### src/rtl/pc_fetch_sequencer.sv
// Fetch PC sequencer: IDLE/RUN/PAUSE control, stall/redirect priority, epoch tag.
// Optional misaligned-redirect trap enabled by PC_MISALIGN_TRAP_EN.
module pc_fetch_sequencer #(
   parameter int              XLEN         = 32,
   parameter logic [XLEN-1:0] RESET_VECTOR = '0,
   parameter int              PC_STEP      = 4,
   parameter int              STALL_W      = 6,
   parameter int              EPOCH_W      = 2
) (
   input  logic               clk,
   input  logic               reset,
   input  logic               go,
   input  logic [STALL_W-1:0] stall,
   input  logic               redirect_valid,
   input  logic [XLEN-1:0]    redirect_addr,
   input  logic               fetch_ready,
   output logic [XLEN-1:0]    pc,
   output logic               read_enable_cpu,
   output logic [EPOCH_W-1:0] epoch,
   output logic               redirect_flush
`ifdef PC_MISALIGN_TRAP_EN
   ,
   output logic               misalign_trap,
   output logic [XLEN-1:0]    misalign_addr
`endif
);

   typedef enum logic [1:0] {
      IDLE  = 2'd0,
      RUN   = 2'd1,
      PAUSE = 2'd2
   } state_t;

   state_t             state_q;
   state_t             state_d;
   logic [XLEN-1:0]    pc_d;
   logic [XLEN-1:0]    target;
   logic [EPOCH_W-1:0] epoch_d;
   logic               accept;
   logic               inc;
   logic               redir_take;
   logic               redir_bad;

   // Stall bits above bit 0 belong to later stages.
   logic unused_bits;
`ifdef PC_MISALIGN_TRAP_EN
   assign unused_bits = ^stall[STALL_W-1:1];
`else
   assign unused_bits = ^{stall[STALL_W-1:1], redirect_addr[1:0]};
`endif

   // Redirect qualification; misaligned targets trap or are word-aligned.
   always_comb begin
      redir_take = 1'b0;
      redir_bad  = 1'b0;
      target     = redirect_addr;
`ifdef PC_MISALIGN_TRAP_EN
      redir_bad  = redirect_valid && (redirect_addr[1:0] != 2'b00);
      redir_take = redirect_valid && !redir_bad;
`else
      redir_take = redirect_valid;
      target     = {redirect_addr[XLEN-1:2], 2'b00};
`endif
   end

   // Request accepted by imem; any redirect suppresses the increment.
   assign accept = (state_q == RUN) && read_enable_cpu &&
                   fetch_ready && !stall[0];
   assign inc    = accept && !redirect_valid;

   // State register.
   always_ff @(posedge clk or posedge reset) begin
      if (reset) state_q <= IDLE;
      else       state_q <= state_d;
   end

   // Next state and next pc/epoch: redirect > stall > increment.
   always_comb begin
      state_d = state_q;
      pc_d    = pc;
      epoch_d = epoch;
      unique case (state_q)
         IDLE:    if (go)  state_d = RUN;
         RUN:     if (!go) state_d = PAUSE;
         PAUSE:   if (go)  state_d = RUN;
         default: state_d = IDLE;
      endcase
      if (redir_bad) state_d = PAUSE;
      unique case (1'b1)
         redir_take: begin
            pc_d    = target;
            epoch_d = epoch + EPOCH_W'(1);
         end
         inc:        pc_d = pc + XLEN'(PC_STEP);
         default:    ;
      endcase
   end

   // Registered outputs.
   always_ff @(posedge clk or posedge reset) begin
      if (reset) begin
         pc              <= RESET_VECTOR;
         epoch           <= '0;
         read_enable_cpu <= 1'b0;
         redirect_flush  <= 1'b0;
      end else begin
         pc              <= pc_d;
         epoch           <= epoch_d;
         read_enable_cpu <= (state_d == RUN);
         redirect_flush  <= redir_take;
      end
   end

`ifdef PC_MISALIGN_TRAP_EN
   // Trap pulse and captured bad target.
   always_ff @(posedge clk or posedge reset) begin
      if (reset) begin
         misalign_trap <= 1'b0;
         misalign_addr <= '0;
      end else begin
         misalign_trap <= redir_bad;
         if (redir_bad) misalign_addr <= redirect_addr;
      end
   end
`endif

endmodule

### config.mk
export PLATFORM = ihp-sg13g2
export DESIGN_NAME = pc_fetch_sequencer
export DESIGN_NICKNAME = d
export VERILOG_FILES = /design/src/rtl/pc_fetch_sequencer.sv
export SDC_FILE = /design/constraint.sdc
export NUM_CORES = 1
export LEC_CHECK = 0
export BUFFER_PORTS_ARGS = -buffer_cell sg13g2_buf_2
export CORE_ASPECT_RATIO = 1.2
export CORE_MARGIN = 20
export CORE_UTILIZATION = 54
export CTS_BUF_LIST = sg13g2_buf_4 sg13g2_buf_8 sg13g2_buf_16
export CTS_CLUSTER_DIAMETER = 150
export DETAILED_ROUTE_END_ITERATION = 10
export GPL_TIMING_DRIVEN = 0
export PLACE_DENSITY_LB_ADDON = 0.08
export SETUP_SLACK_MARGIN = 0.02
export SLEW_MARGIN = 20
export SYNTH_ARGS = -nofsm -noshare
export SYNTH_HDL_FRONTEND = slang
export SYNTH_SLANG_ARGS = --single-unit
### constraint.sdc
create_clock -name clk -period 3.17 [get_ports clk]
set_clock_uncertainty 0.2 [all_clocks]
set_input_delay 0.1585 -clock clk [delete_from_list [all_inputs] [get_ports clk]]
set_output_delay 0.1585 -clock clk [all_outputs]
set_load 0.01 [all_outputs]
Yosys cells after proc, flatten, opt, wreduce, memory -nomap -nowiden
Cells that the tools add are included.
{"block": "classes", "n_addsub": 2, "eq_ne": 3, "muxes": 4, "n_reduce_logical": 9}
{"op": "one-hot mux 32 bit (2 select lines)", "count": 1}
{"op": "adder 32 x 3 -> 32 bit (second input constant)", "count": 1}
{"op": "== test 2 x 1 -> 1 bit (second input constant)", "count": 2}
{"op": "logical AND 1 bit", "count": 4}
{"op": "two-way mux 2 bit", "count": 2}
{"op": "one-hot mux 2 bit (2 select lines)", "count": 1}
{"op": "adder 2 x 1 -> 2 bit (second input constant)", "count": 1}
{"op": "== test 2 bit (second input constant)", "count": 1}
{"op": "logical NOT 1 bit", "count": 2}
{"op": "logical NOT 2 bit", "count": 1}
{"op": "nonzero test 2 bit", "count": 1}
{"op": "OR reduction 2 bit", "count": 1}
{"block": "word_totals", "reg_bits": 38, "in_bits": 43, "out_inout_bits": 36, "word_cells": 23}

Longest topological paths before layout
Gate-level depths: netlist (run 1).
{"block": "logic_depth", "ltp_word": 6, "mapped_depth": 7, "depth_no_buf": 5}

Least setup slack after synthesis (run 1)
Ideal clock, no wire load.
{"block": "synth_timing", "kind": "register to register", "from": "register pc[7]", "to": "register pc[23]", "setup_time_ps": 119, "arrival_ps": 1050, "required_ps": 2851, "setup_slack_ps": 1801, "path_stages_with_launch": 7, "path_buffers": 1, "period_less_slack_ps": 1369, "cell_sequence": "dfrbpq_1 nand4_1 nor3_2 nand3_1 buf_4 or4_1 nand3_1"}
{"block": "synth_via", "elab_chain_cells": 2}
{"item": "start: declaration", "line_no": "17", "text": "output logic [XLEN-1:0] pc,"}
{"item": "start signal: assignment", "line_no": "107", "text": "pc <= pc_d;"}
{"item": "adder 32 x 3 -> 32 bit", "line_no": "94", "text": "inc: pc_d = pc + XLEN'(PC_STEP);"}
{"item": "one-hot mux 32 bit (2 select lines)", "line_no": "89", "text": "unique case (1'b1)"}
Every way passes these cells.
A chain may end at the register's enable or synchronous reset.

Worst setup path after layout (run 1)
{"block": "layout_timing", "from": "register pc[5]", "to": "register pc[19]"}
Same word-level chain as after synthesis.

==> results of run 1 <==
power by group through the flow:
| stage | sequential, mW | combinational [mW] | clock (mW) |
|---|---|---|---|
| final | 0.684 | 0.165 | 0.215 |
| after global routing | 0.689 | 0.179 | 0.235 |
| after detailed placement | 0.689 | 0.140 | 0 |
| after global placement | 0.687 | 0.132 | 0 |
| after floorplan | 0.692 | 0.0596 | 0 |
| after CTS | 0.684 | 0.165 | 0.216 |
metal layers:
metal   GRT usage  vias up  share of wire
Metal3      0.112       63           0.38
Metal1          -     1038              -
Metal5          0        -              0
Metal2      0.242      899           0.58
Metal4    0.00234        0          0.041
stage by stage:
| stage | hold slack (ns) | cell area [um2] | util |
|---|---|---|---|
| floorplan | -0.00927 | 3530 | - |
| global placement | 0.0715 | 4150 | 0.680 |
| detailed placement | 0.0786 | 4260 | 0.698 |
| CTS | 0.0927 | 4940 | 0.810 |
| global route | 0.105 | 4940 | 0.810 |
| finish | 0.0899 | 4940 | 0.810 |
sequential cells by signal, summed over array words and instances (netlist names):
| name | cells |
|---|---|
| pc | 30 |
| state_q | 2 |
| redirect_flush | 1 |
| epoch | 2 |
what timing repair did:
action / 4_1_cts / 5_1_grt
endpoints found under the hold margin: 33 / 0
resized for setup: 0 / 0
hold buffers: 32 / 0
setup buffers: 0 / 0
layout make-up:
cell class / instances / area (um2) / share of cell area
tie cells: 2 / 14.5 / 0.00294
plain buffers: 13 / 136 / 0.0275
clock buffers: 9 / 131 / 0.0264
repair buffers: 116 / 1260 / 0.254
clock inverters: 5 / 27.2 / 0.00550
multi-input cells: 163 / 1640 / 0.332
inverters: 4 / 21.8 / 0.00440
flip-flops and latches: 35 / 1710 / 0.347
synthesized netlist by cell type:
master    count
nand2b_2      1
inv_1         4
xnor2_1       6
nor3_2        2
buf_1         9
buf_2         1
buf_8         2
and3_1        1
tielo         1
or4_2         1
nor4_1        2
buf_4         1
a21oi_1       2
nand2b_1      2
nand4_1      17
or4_1         7
o21ai_1      29
nand3_1      19
dfrbpq_1     35
nor3_1        1
xor2_1       18
and2_1        3
nand2_1      39
nor2_1        5
mux2_1        1
nor2b_1       7
kinds of logic (layout without fill, tap and decap cells):
logic type	after synthesis	after routing	synth area share
other	1	2	0.00206
XOR/XNOR	24	24	0.0989
AND/OR/NAND/NOR	107	107	0.282
multiplexers	1	1	0.00515
buffers and inverters	17	147	0.0448
AO/OA/AOI/OAI	31	31	0.0799
flip-flops	35	35	0.487
worst max path at each step:
stage	start	end	slack, ns	depth (start not counted)
2_1_floorplan	pc[7]$_DFFE_PP0P_	pc[23]$_DFFE_PP0P_	1.80	6
3_3_place_gp	stall[0]	pc[30]$_DFFE_PP0P_	1.64	7
3_5_place_dp	pc[5]$_DFFE_PP0P_	pc[25]$_DFFE_PP0P_	1.38	9
4_1_cts	pc[5]$_DFFE_PP0P_	pc[25]$_DFFE_PP0P_	1.35	9
5_1_grt	pc[5]$_DFFE_PP0P_	pc[19]$_DFFE_PP0P_	1.15	9
6_report	pc[5]$_DFFE_PP0P_	pc[19]$_DFFE_PP0P_	1.31	9
==> impl_metrics.ini, run 1 <==
[cts]
cts.path.max_buffers = 2
cts_root_buf = buf_4
clkLatencyLatePin_ns = 0.22
cts_tree = built
cts_buffers = 9
ctsHtreeMaxLevel = 3
clk_pin_slew_ns = 0.04
cts_sinks = 35

[worst_hold_path]
whs_path_depth = 1
min_from = epoch[1]$_DFFE_PP0P_
hold-path-endpoint = epoch[1]$_DFFE_PP0P_
hp-class = reg -> reg

[cells_and_area]
stdcell_count = 347
fill_cells = 258
drive_above_1_share = 0.248
final_nets = 387
final_cell_mix = buf_2 (70), nand2_1 (39), dfrbpq_1 (35)
antenna_cells = 0
layout-area-overhead-vs-synth_pct = 40.4
final_common_cell = buf_2

[synthesis]
synth_top_area_share = 0.487
yosysUniqueCellTypes = 26
synth_top_area_cell = dfrbpq_1
synthTopCellsByArea = dfrbpq_1 (49%), nand2_1 (8.0%), o21ai_1 (7.5%)
syn_avg_cell_area_um2 = 16.3
ys_seq_elements = 35
syn_inst = 216
netlist_area_um2 = 3520
yosysSeqAreaShare = 0.487
ys_warn_count = 1

[global_route]
grt_pass1_wl_um = 13300
first_global_vias = 1961
grt_overflow_total = 0
antenna_found_initial = 0
grt_max_degree = 9
grt_use_total = 0.0848

[setup_path]
required_ns = 3.05
worst-path-buf-inv = 4
start_kind = register
crit_path_cell_trace = buf_8, buf_1, nand4_1, nor3_2, nand3_1, buf_4, buf_1, xor2_1, o21ai_1
r2r-end = pc[19]$_DFFE_PP0P_
path_max_fanout = 8
r2r_start = pc[5]$_DFFE_PP0P_
criticalPathCategory = reg -> reg
end_kind = register
path_delay_family = simple AND/OR/NAND/NOR gates
cp_slowest_cell = nor3_2
worst_path_largest_cell_delay_ns = 0.24
regToRegSetupSlack_ns = 1.31
cp_common_cell = buf_1
critPathArrivalTime_ns = 1.74
rr_worst_depth = 9

[power]
power_mw = 1.07
swShare = 0.203
p_seq_frac = 0.643
ir_drop_uv = 1270
power.leakage_nw = 110
powerDensity_nw_per_um2 = 215
p_clk_frac = 0.202
p_int_mw = 0.849
switchingPower_mw = 0.216
p_comb_frac = 0.155

[drt]
wl_per_cell_um = 25.6
route.metal4.wl_um = 364
wl_metal3_um = 3390
routed_wl_um = 8900
ant_nets = 0
via_count = 2000
metal2_length_um = 5140
drtIter0Drc = 132
via_per_inst = 5.76
drt_first_pass_iters = 4
drc = 0

[placement]
port_buffers = 69
gp_congestion = 0.508
place_ws_ns = 1.38
dp_cells = 301
hpwl_um = 6420

[timing]
finalHoldViolations = 0
rsz0062_at_grt = no
tns_ns = 0
max-slew-margin-rel = 0.868
setup_ws_ns = 1.31
setup_viol = 0
worst_pin_slew_ns = 0.330
drv_slew = 0
finalCritPeriodShare = 0.588
fmaxAchievable_ghz = 0.537
fanout_violations = 0
period_minus_slack_ns = 1.86

[floorplanning]
placement_rows = 22
die_w_um = 114
start_util = 0.577
die_h_um = 128
num_tap_cells = 0
coreArea_um2 = 6110
dieArea_um2 = 14600
pin_count = 79

[outcome]
outcome = finished clean

[flow_run]
cap_violations = 0
(Power assumes the default switching activity.)
==> run 2: changes to the inputs <==
CORE_UTILIZATION = 46   (was 54)
clock period = 1.7 ns   (was 3.17 ns; I/O delays follow)
==> impl_metrics.ini, run 2 (synthesized netlist as in run 1, its figures left out) <==
[floorplanning]
dieArea_um2 = 16300
pin_count = 79
num_tap_cells = 0
die_h_um = 136
coreArea_um2 = 7230
placement_rows = 24
start_util = 0.487
die_w_um = 120

[cts]
clk_pin_slew_ns = 0.04
cts_sinks = 35
cts_tree = built
ctsHtreeMaxLevel = 3
cts_root_buf = buf_4
cts_buffers = 9
cts.path.max_buffers = 2
clkLatencyLatePin_ns = 0.22

[cells_and_area]
final_common_cell = buf_2
antenna_cells = 0
final_cell_mix = buf_2 (71), nand2_1 (39), dfrbpq_1 (35)
top_regs = pc (30), epoch (2), state_q (2)
stdcell_count = 351
regMostFlops = pc
layout-area-overhead-vs-synth_pct = 41.5
final_area_um2 = 4980
drive_above_1_share = 0.251
fin_util = 0.689
largest_register_ffs = 30
final_nets = 391

[setup_path]
rr_worst_depth = 9
start_kind = register
criticalPathCategory = reg -> reg
regToRegSetupSlack_ns = 0.1
path_max_fanout = 8
cp_slowest_cell = dfrbpq_1
crit_start = pc[5]$_DFFE_PP0P_
r2r-end = pc[23]$_DFFE_PP0P_
worst_path_largest_cell_delay_ns = 0.20
worstSetupEndpoint = pc[23]$_DFFE_PP0P_
end_kind = register
critPathArrivalTime_ns = 1.51
r2r_start = pc[5]$_DFFE_PP0P_
crit_path_cell_trace = buf_8, buf_4, nand4_1, nor3_2, nand3_1, buf_4, buf_2, or4_1, nand3_1
required_ns = 1.61

[placement]
hpwl_um = 6490
dpl_cell_area_um2 = 4260
dp_cells = 301
place_ws_ns = -0.138
port_buffers = 69
gp_congestion = 0.494

[timing]
period_minus_slack_ns = 1.60
fmaxAchievable_ghz = 0.624
rsz0062_at_grt = no
fanout_violations = 0
setup_ws_ns = 0.0974
setup_viol = 0
max-slew-margin-rel = 0.890
worst_pin_slew_ns = 0.276
holdWs_ns = 0.0400
finalHoldViolations = 0
finalCritPeriodShare = 0.943
drv_slew = 0
tns_ns = 0

[outcome]
outcome = finished clean

[global_route]
grt_use_total = 0.0762
grt_max_degree = 9
first_global_vias = 2065
antenna_found_initial = 0
grt_overflow_total = 0
grt_pass1_wl_um = 13500

[drt]
via_per_inst = 5.57
drtIter0Drc = 106
routed_wl_um = 8710
drt_first_pass_iters = 4
via_count = 1954
ant_nets = 0
drc = 0
wl_per_cell_um = 24.8

[worst_hold_path]
hp-class = in -> reg

[power]
powerDensity_nw_per_um2 = 399
ir_drop_uv = 4660
power.leakage_nw = 176
power_mw = 1.99

[flow_run]
cap_violations = 0
-- run 2: cell count changes in the layout (fill, tap and decap cells not counted), sizes merged --
| cell | before | now |
|---|---|---|
| buf | 106 | 110 |
-- run 2: how the worst min path moves through the flow --
stage                                    end      startpoint  depth (start not counted)
floorplan           redirect_flush$_DFF_PP0_  redirect_valid                          0
global placement        state_q[1]$_DFF_PP0_              go                          2
detailed placement      state_q[1]$_DFF_PP0_              go                          2
CTS                        pc[9]$_DFFE_PP0P_     fetch_ready                          5
global route               pc[9]$_DFFE_PP0P_     fetch_ready                          5
finish                     pc[9]$_DFFE_PP0P_     fetch_ready                          5
-- run 2: final cells by class --
cell class	count	area, um2
fill	354	2250
sequential	35	1710
multi-input combinational	163	1640
timing repair buffer	120	1300
buffer	13	136
clock buffer	9	131
clock inverter	5	27.2
inverter	4	21.8
tie	2	14.5
-- run 2: worst max-delay path: cells and delay by family, from the launching register on --
| kind | cells | cell delay [ns] |
|---|---|---|
| DFF | 1 | 0.20 |
| buffers and inverters | 4 | 0.42 |
| and+or+nand+nor | 5 | 0.66 |
-- run 2: timing repair --
| action | CTS | global route |
|---|---|---|
| resized for setup | 0 | 3 |
| setup endpoints to repair | 8 | 11 |
| setup buffers | 3 | 1 |
| pin swaps | 2 | 3 |
| endpoints found under the hold margin | 33 | 0 |
| hold buffers | 32 | 0 |
-- run 2: metal layers --
metal	global-route usage	wire length (um)
Metal5	0	0
Metal4	0	118
Metal3	0.107	3540
Metal2	0.212	5050
-- run 2: power by group --
part / internal (mW) / switching (mW) / total, mW
combinational: 0.172 / 0.133 / 0.305
clock: 0.203 / 0.206 / 0.409
sequential: 1.21 / 0.0646 / 1.27
total: 1.58 / 0.403 / 1.99
==> run 3: changes to the inputs <==
CORE_UTILIZATION = 37   (was 46)
==> impl_metrics.ini, run 3 (synthesized netlist as in run 1, its figures left out) <==
[outcome]
outcome = finished clean

[drt]
drt_first_pass_iters = 4
ant_nets = 0
route.metal4.wl_um = 81
drtIter0Drc = 106
via_count = 1910
drc = 0
via_per_inst = 5.43
metal2_length_um = 4730
wl_metal3_um = 3820
routed_wl_um = 8630
wl_per_cell_um = 24.5

[worst_hold_path]
hold-path-endpoint = pc[2]$_DFFE_PP0P_
whs_path_depth = 5
hp-class = in -> reg
min_from = fetch_ready

[cts]
cts_buffers = 9
cts_root_buf = buf_4
ctsHtreeMaxLevel = 3
clk_pin_slew_ns = 0.04
cts.path.max_buffers = 2
clkLatencyLatePin_ns = 0.22
cts_tree = built
cts_sinks = 35

[timing]
holdWs_ns = 0.0307
setup_viol = 0
setup_ws_ns = 0.137
max-slew-margin-rel = 0.898
drv_slew = 0
finalCritPeriodShare = 0.919
period_minus_slack_ns = 1.56
finalHoldViolations = 0
fmaxAchievable_ghz = 0.640
rsz0062_at_grt = no
fanout_violations = 0
worst_pin_slew_ns = 0.256

[cells_and_area]
fill_cells = 521
final_nets = 392
top_regs = pc (30), epoch (2), state_q (2)
fin_util = 0.552
largest_register_ffs = 30
final_area_um2 = 5000
drive_above_1_share = 0.259
antenna_cells = 0
final_common_cell = buf_2
layout-area-overhead-vs-synth_pct = 42.1
final_cell_mix = buf_2 (74), nand2_1 (39), dfrbpq_1 (35)
regMostFlops = pc
stdcell_count = 352

[power]
ir_drop_uv = 2780
power.leakage_nw = 286
powerDensity_nw_per_um2 = 395

[floorplanning]
dieArea_um2 = 19000
num_tap_cells = 0
die_h_um = 147
placement_rows = 27
die_w_um = 129
coreArea_um2 = 9060
start_util = 0.389
pin_count = 79

[global_route]
antenna_found_initial = 0
grt_use_total = 0.0638
grt_overflow_total = 0
grt_max_degree = 9
grt_pass1_wl_um = 13300
first_global_vias = 2082

[placement]
dp_cells = 301
hpwl_um = 6630
gp_congestion = 0.513
port_buffers = 69
dpl_cell_area_um2 = 4260
place_ws_ns = -0.122

[setup_path]
criticalPathCategory = reg -> reg
r2r-end = pc[22]$_DFFE_PP0P_
r2r_start = pc[5]$_DFFE_PP0P_
start_kind = register
path_max_fanout = 8
end_kind = register
critPathArrivalTime_ns = 1.47
regToRegSetupSlack_ns = 0.14
rr_worst_depth = 9
required_ns = 1.60

[flow_run]
cap_violations = 0
[run 3: final cells by class]
type,instances,area (um2),area share
Tie cell,2,14.5,0.00290
Timing Repair Buffer,121,1320,0.263
Clock buffer,9,131,0.0261
Inverter,4,21.8,0.00435
Multi-Input combinational cell,163,1640,0.328
Buffer,13,136,0.0272
Sequential cell,35,1710,0.343
Clock inverter,5,27.2,0.00544
[run 3: where the power goes]
group,internal [mW],switching (mW)
combinational,0.172,0.129
clock,0.203,0.200
sequential,1.21,0.0636
[run 3: worst max-delay path by stage]
stage                                  from                 end  cells after the start
after floorplan           pc[7]$_DFFE_PP0P_  pc[23]$_DFFE_PP0P_                      6
after global placement    pc[2]$_DFFE_PP0P_  pc[31]$_DFFE_PP0P_                      6
after detailed placement  pc[5]$_DFFE_PP0P_  pc[22]$_DFFE_PP0P_                      9
after CTS                 pc[5]$_DFFE_PP0P_  pc[22]$_DFFE_PP0P_                      9
after global routing      pc[5]$_DFFE_PP0P_  pc[23]$_DFFE_PP0P_                      9
final                     pc[5]$_DFFE_PP0P_  pc[22]$_DFFE_PP0P_                      9
[run 3: metrics by stage]
stage          power [mW]  TNS [ns]
2_1_floorplan        1.40         0
3_3_place_gp         1.54         0
3_5_place_dp         1.55    -0.626
4_1_cts              2.00         0
5_1_grt              2.07         0
6_report             1.98         0
[run 3: routing by layer]
layer   track usage  vias to the layer above  part of all wire
Metal3        0.103                       19              0.44
Metal2        0.157                      841              0.55
Metal4            0                        0            0.0094
Metal5            0                        -                 0
Metal1            -                     1050                 -
[run 3: worst max-delay path: stages (launching register included)]
cell	delay (ns)
dfrbpq_1	0.21
buf_8	0.08
buf_2	0.11
nand4_1	0.13
nor3_2	0.13
nand3_1	0.13
buf_4	0.11
buf_2	0.12
or4_1	0.17
nand3_1	0.05
[run 3: timing repair]
action | 4_1_cts | 5_1_grt
pin swaps | 2 | 3
endpoints found under the setup margin | 9 | 14
gates cloned | 0 | 0
hold endpoints to repair | 33 | 0
resized for setup | 0 | 4
setup buffers | 3 | 2
hold buffers | 32 | 0
